### src/rtl/training_data_feeder.sv
// Streams stored training vectors and the query vector, chunk by chunk, to the distance calculator.
// Optional handshake checking is compiled in with `define FEEDER_PROTOCOL_CHECK_EN.
module training_data_feeder #(
    parameter int M            = 4,
    parameter int N            = 4,
    parameter int W            = 16,
    parameter int MAX_ELEMENTS = 4,
    parameter int TYPE_W       = 4,
    parameter int NUM_SAMPLES  = 8,
    localparam int L           = M * N,
    localparam int IDX_W       = (NUM_SAMPLES > 1) ? $clog2(NUM_SAMPLES) : 1,
    localparam int ELEM_W      = (L > 1) ? $clog2(L) : 1
) (
    input  logic                clk,
    input  logic                rst,
    input  logic                wr_en,
    input  logic                wr_sel,
    input  logic [IDX_W-1:0]    wr_sample,
    input  logic [ELEM_W-1:0]   wr_elem,
    input  logic [W-1:0]        wr_data,
    input  logic                wr_type_en,
    input  logic [TYPE_W-1:0]   wr_type,
    input  logic                start,
    input  logic [IDX_W:0]      sample_count,
    input  logic                data_request,
    input  logic                done,
    output logic [W*M*N-1:0]    training_data,
    output logic [TYPE_W-1:0]   training_data_type,
    output logic [W*M*N-1:0]    input_data,
    output logic                ready,
    output logic                busy,
    output logic [IDX_W-1:0]    sample_index,
    output logic                pass_done,
    output logic                protocol_error
);

    localparam int C       = (L + MAX_ELEMENTS - 1) / MAX_ELEMENTS;
    localparam int CHUNK_W = (C > 1) ? $clog2(C) : 1;
    localparam int CNT_W   = IDX_W + 1;

    typedef enum logic [2:0] {IDLE, LOAD, PRESENT, WAIT, FINISH} state_t;

    state_t               state, state_nxt;
    logic [W-1:0]         train_mem [NUM_SAMPLES][L];
    logic [W-1:0]         query_mem [L];
    logic [TYPE_W-1:0]    label_mem [NUM_SAMPLES];
    logic [CNT_W-1:0]     count_q;
    logic [CHUNK_W-1:0]   chunk_idx;
    logic                 last_chunk;
    logic                 more_samples;
    logic [W*L-1:0]       chunk_train;
    logic [W*L-1:0]       chunk_query;

    assign last_chunk   = (int'(chunk_idx) == C - 1);
    assign more_samples = ({1'b0, sample_index} + CNT_W'(1)) < count_q;

    assign ready = (state == PRESENT);
    assign busy  = (state != IDLE);
    assign pass_done = (state == FINISH);

    always_ff @(posedge clk) begin
        if (state == IDLE && wr_en && int'(wr_elem) < L) begin
            if (wr_sel) begin
                query_mem[wr_elem] <= wr_data;
            end else if (int'(wr_sample) < NUM_SAMPLES) begin
                train_mem[wr_sample][wr_elem] <= wr_data;
                if (wr_type_en) label_mem[wr_sample] <= wr_type;
            end
        end
    end

    always_ff @(posedge clk) begin
        if (rst) state <= IDLE;
        else     state <= state_nxt;
    end

    always_comb begin
        state_nxt = state;
        case (state)
            IDLE:    if (start) state_nxt = (sample_count == '0) ? FINISH : LOAD;
            LOAD:    state_nxt = PRESENT;
            PRESENT: state_nxt = WAIT;
            WAIT: begin
                if (done)                             state_nxt = more_samples ? LOAD : FINISH;
                else if (data_request && !last_chunk) state_nxt = LOAD;
            end
            FINISH:  state_nxt = IDLE;
            default: state_nxt = IDLE;
        endcase
    end

    // Counts beyond capacity are clamped so the sample index never leaves the memory.
    always_ff @(posedge clk) begin
        if (rst) begin
            count_q      <= '0;
            sample_index <= '0;
            chunk_idx    <= '0;
        end else if (state == IDLE && start) begin
            count_q      <= (int'(sample_count) > NUM_SAMPLES) ? CNT_W'(NUM_SAMPLES) : sample_count;
            sample_index <= '0;
            chunk_idx    <= '0;
        end else if (state == WAIT) begin
            if (done) begin
                if (more_samples) begin
                    sample_index <= sample_index + IDX_W'(1);
                    chunk_idx    <= '0;
                end
            end else if (data_request && !last_chunk) begin
                chunk_idx <= chunk_idx + CHUNK_W'(1);
            end
        end
    end

    always_comb begin
        chunk_train = '0;
        chunk_query = '0;
        for (int k = 0; k < MAX_ELEMENTS; k++) begin
            if (int'(chunk_idx) * MAX_ELEMENTS + k < L) begin
                chunk_train[k*W +: W] = train_mem[sample_index][ELEM_W'(int'(chunk_idx) * MAX_ELEMENTS + k)];
                chunk_query[k*W +: W] = query_mem[ELEM_W'(int'(chunk_idx) * MAX_ELEMENTS + k)];
            end
        end
    end

    always_ff @(posedge clk) begin
        if (rst) begin
            training_data      <= '0;
            input_data         <= '0;
            training_data_type <= '0;
        end else if (state == LOAD) begin
            training_data      <= chunk_train;
            input_data         <= chunk_query;
            training_data_type <= label_mem[sample_index];
        end
    end

`ifdef FEEDER_PROTOCOL_CHECK_EN
    logic violation;
    logic protocol_error_q;

    always_comb begin
        violation = 1'b0;
        if (state != WAIT) violation = data_request || done;
        else violation = (data_request && last_chunk) || (done && data_request) || (done && !last_chunk);
    end

    always_ff @(posedge clk) begin
        if (rst)            protocol_error_q <= 1'b0;
        else if (violation) protocol_error_q <= 1'b1;
    end

    assign protocol_error = protocol_error_q;
`else
    assign protocol_error = 1'b0;
`endif

endmodule

### config.mk
export PLATFORM = ihp-sg13g2
export DESIGN_NAME = training_data_feeder
export DESIGN_NICKNAME = d
export VERILOG_FILES = /design/src/rtl/training_data_feeder.sv
export SDC_FILE = /design/constraint.sdc
export NUM_CORES = 2
export LEC_CHECK = 0
export BUFFER_PORTS_ARGS = -buffer_cell sg13g2_buf_2
export CORE_AREA = 18 18 597 889
export CTS_CLUSTER_SIZE = 8
export DETAILED_ROUTE_END_ITERATION = 6
export DIE_AREA = 0 0 615 907
export PLACE_DENSITY_LB_ADDON = 0.05
export SYNTH_ARGS = -nofsm -noshare
export SYNTH_HDL_FRONTEND = slang
export SYNTH_SLANG_ARGS = --single-unit
### constraint.sdc
create_clock -name clk -period 2.65 [get_ports clk]
set_clock_uncertainty 0.05 [all_clocks]
set_input_delay 0.265 -clock clk [delete_from_list [all_inputs] [get_ports clk]]
set_output_delay 0.265 -clock clk [all_outputs]
set_load 0.02 [all_outputs]
==> results.txt <==
----------------------------------------------------
[Placed design]
  Port Buf Inserts ... 176
  Weighted congestion at the end of routability-driven global placement ... 0.4871
  Post-Place Worst Slack ... -0.02921 ns
  Number of cells in the design after placement ... 11300
  Placed Instance Area ... 233000 um2
  Detailed placement HPWL ... 389.3 mm

[Critical path]
  Type of origin of the critical path ... flop
  Arrival time at the worst endpoint ... 2.69 ns
  Required arrival time at the worst endpoint ... 2.90 ns
  Category of the worst setup path capture point ... flop
  FF-to-FF setup slack ... 0.21 ns
  Count of cells along the worst register-to-register path ... 8
  Crit Path Category ... reg -> reg
  End of the worst register-to-register path ... training_data[13]
  Top fanout value on the critical path ... 7

[Clock network]
  Clock-pin transition on the worst setup and hold timing paths ... 0.03 ns
  CTS Root Cell ... sg13g2_buf_16
  Maximum clock path buffer count ... 4
  Number of buffers created by CTS ... 384
  Clock sink count ... 2483
  Worst-skew pair later-pin latency ... 0.45 ns
  Maximum level of the CTS H-tree ... 6
  TritonCTS clock tree ... built

[Timing]
  Ratio of final minimum period to clock period ... 0.9195
  Pins over their fanout limit ... 2
  Worst hold-check slack ... 0.1961 ns
  RSZ-0062 raised after global routing ... no
  Final Hold Violating Endpoints ... 0
  Max Transition Viols Final ... 0
  Measured slew at the worst slew-check pin ... 0.6309 ns
  Relative slew margins ... 0.7484
  Number of setup violations in the final report ... 0
  Max Fclk ... 410.4 MHz
  Post-route setup slack ... 0.2132 ns
  Minimum clock period after layout ... 2.437 ns

[Layout]
  Number of nets in the final layout ... 11760
  Number of standard cells in the layout, taps in and fillers out ... 11730
  Share of cells above drive strength 1 ... 0.08905
  Most common cell after layout, fill and taps aside ... sg13g2_mux2_1
  Final design utilization ... 0.5002
  Total non-filler cell area in the finished layout ... 251500 um2
  Layout filler cell count ... 26810
  Layout overhead on the synthesized area ... 16.75%
  Commonest cells after routing, fill and taps aside ... sg13g2_mux2_1 (2638), sg13g2_tiehi (2483), sg13g2_dfrbpq_1 (2482)

[Yosys]
  Post-synthesis cell area ... 215400 um2
  Flip-flop and latch count after synthesis ... 2483
  Mean post-synth cell area ... 26.09 um2
  Largest cells by area after synthesis ... sg13g2_dfrbpq_1 (56%), sg13g2_mux2_1 (22%), sg13g2_mux4_1 (7.7%)
  Area share of the largest cell type after synthesis ... 0.5646
  Yosys warning count ... 1
  Distinct cells, synth ... 36
  Cell accounting for the most synthesized area ... sg13g2_dfrbpq_1
  Number of instances in the synthesized netlist ... 8258
  Sequential-to-total area share from yosys stat ... 0.5646

[Run status]
  Run status ... complete, but fails checks
  Violated checks ... max-fanout violations

[Min path]
  Worst hold endpoint ... train_mem[7][26]
  Hold path depth ... 2
  Worst hold-check path type ... in -> reg
  Worst hold start ... wr_data[10]

[Global route]
  Wire length of the first global-routing pass ... 696.5 mm
  Global routing usage summed across all routing layers ... 0.1123
  Antenna violations before repair ... 24
  Pin count of the biggest net entering global routing ... 9
  Via count of the first global-routing pass ... 75380
  Remaining global-route overflow ... 0

[Floorplan]
  I/O pins ... 562
  Area enclosed by the die boundary ... 557800 um2
  Core region area ... 502900 um2
  Tapcells ... 0
  Effective utilization at floorplan ... 0.4284
  Width of the die ... 615 um
  Number of rows created at floorplan ... 230
  Die height ... 907 um

[Drt]
  Number of nets with antenna violations after routing ... 0
  Remaining DRCs ... 0
  Metal3 wirelength from detailed routing ... 220.5 mm
  Number of DRC markers in iteration 0 ... 3471
  Wire length on Metal2 ... 273.0 mm
  Total wire length after detailed routing ... 503.1 mm
  Metal4 Routed Length ... 8.904 mm
  Initial DRT Pass Iterations ... 6
  Routed WL per cell ... 42.88 um
  Number of vias per cell after detailed routing ... 5.927
  Routed vias ... 69540

[Power and ir drop]
  Cell internal power dissipation ... 77.23 mW
  Net switching power ... 14.96 mW
  Reported leakage power ... 17320 nW
  Max IR drop VDD ... 16.29 mV
  Switching share of power ... 0.1623
  Clk pwr share ... 0.361
  Power Dens Cells ... 366.6 nW/um2
  Proportion of power drawn by combinational gates ... 0.046
  Relative contribution of sequential cells to total power ... 0.593

[Job]
  Number of maximum-capacitance constraint violations ... 0

----------------------------------------------------
## critical path, cell delays in order, from the launching register on
cell,delay (ns)
sg13g2_dfrbpq_1,0.38
sg13g2_buf_8,0.20
sg13g2_buf_8,0.12
sg13g2_buf_2,0.21
sg13g2_buf_1,0.34
sg13g2_mux4_1,0.34
sg13g2_mux2_1,0.15
sg13g2_a22oi_1,0.33
sg13g2_a221oi_1,0.15
## flip-flops by register name, summed over array words and instances (netlist names), named ones only
signal and count:
state 3, input_data 64, sample_index 3, training_data 64, training_data_type 4, train_mem 2048
chunk_idx 2, count_q 4, label_mem 32, query_mem 256
## Yosys cell counts, drive strengths merged
library cell  number
a21o              17
a21oi             90
a221oi           176
a22oi             81
and2              19
and4               1
buf             1317
dfrbpq          2483
inv               73
mux2            2678
mux4             438
nand2            228
nand2b           124
nand3              8
nand3b             6
nand4              2
nor2             324
nor2b             21
nor3              14
nor4              31
o21ai            115
or2                6
or4                2
tiehi              1
tielo              1
xnor2              1
xor2               1
## per-stage QoR
step / total power, mW / TNS (ns)
after floorplan: 57.69 / 0
after global placement: 59.13 / -0.7108
after detailed placement: 59.24 / -0.2042
after CTS: 92.34 / 0
after global routing: 94.29 / 0
final: 92.21 / 0
## repair_timing
| item | in CTS | in global routing |
|---|---|---|
| setup endpoints to repair | 35 | 8 |
| pin swaps | 1 | 0 |
| resized for setup | 1 | 1 |
| hold buffers | 33 | 0 |
| setup buffers | 2 | 0 |
| endpoints found under the hold margin | 73 | 0 |
## power groups by stage
stage,Combinational (mW),Clock [mW],Sequential [mW]
floorplan,2.96,0,54.7
global placement,4.11,0,55.0
detailed placement,4.15,0,55.1
CTS,4.21,33.5,54.7
global route,4.68,34.8,54.8
finish,4.24,33.3,54.7
## layer usage
metal   vias up  GRT usage  share of wire
Metal3      849     0.1798           0.44
Metal4       25   0.002075          0.018
Metal5        -  0.0005584         0.0013
Metal1    35840          -              -
Metal2    32820     0.2753           0.54
## cells by family after synthesis
family,share of synthesized area
buffers and inverters,0.07641
DFF,0.5646
muxes,0.3033
and+or+nand+nor,0.02983
other,0.00006738
AOI/OAI and AO/OA,0.02557
xor gates and xnor gates,0.0001348
## worst max-delay path by stage
stage / slack, ns / start / end / depth (start not counted)
after floorplan: 1.05 / state[2] / train_mem[7][101] / 12
after global placement: -0.06 / state[2] / train_mem[2][70] / 7
after detailed placement: -0.03 / state[2] / train_mem[2][69] / 7
after CTS: 0.09 / state[2] / query_mem[11][14] / 9
after global routing: 0.02 / flop / training_data[13] / 8
final: 0.21 / flop / training_data[13] / 8
## area by class of cell
type,count,area (um2),area share
tie,2868,20810,0.08276
sequential,2483,121600,0.4836
antenna,7,38.10,0.0001515
timing repair buffer,1523,13440,0.05342
clock buffer,394,17870,0.07105
inverter,73,397.4,0.001580
multi-input combinational,4383,77320,0.3074
Note: power is estimated with default switching activity, not from simulation.
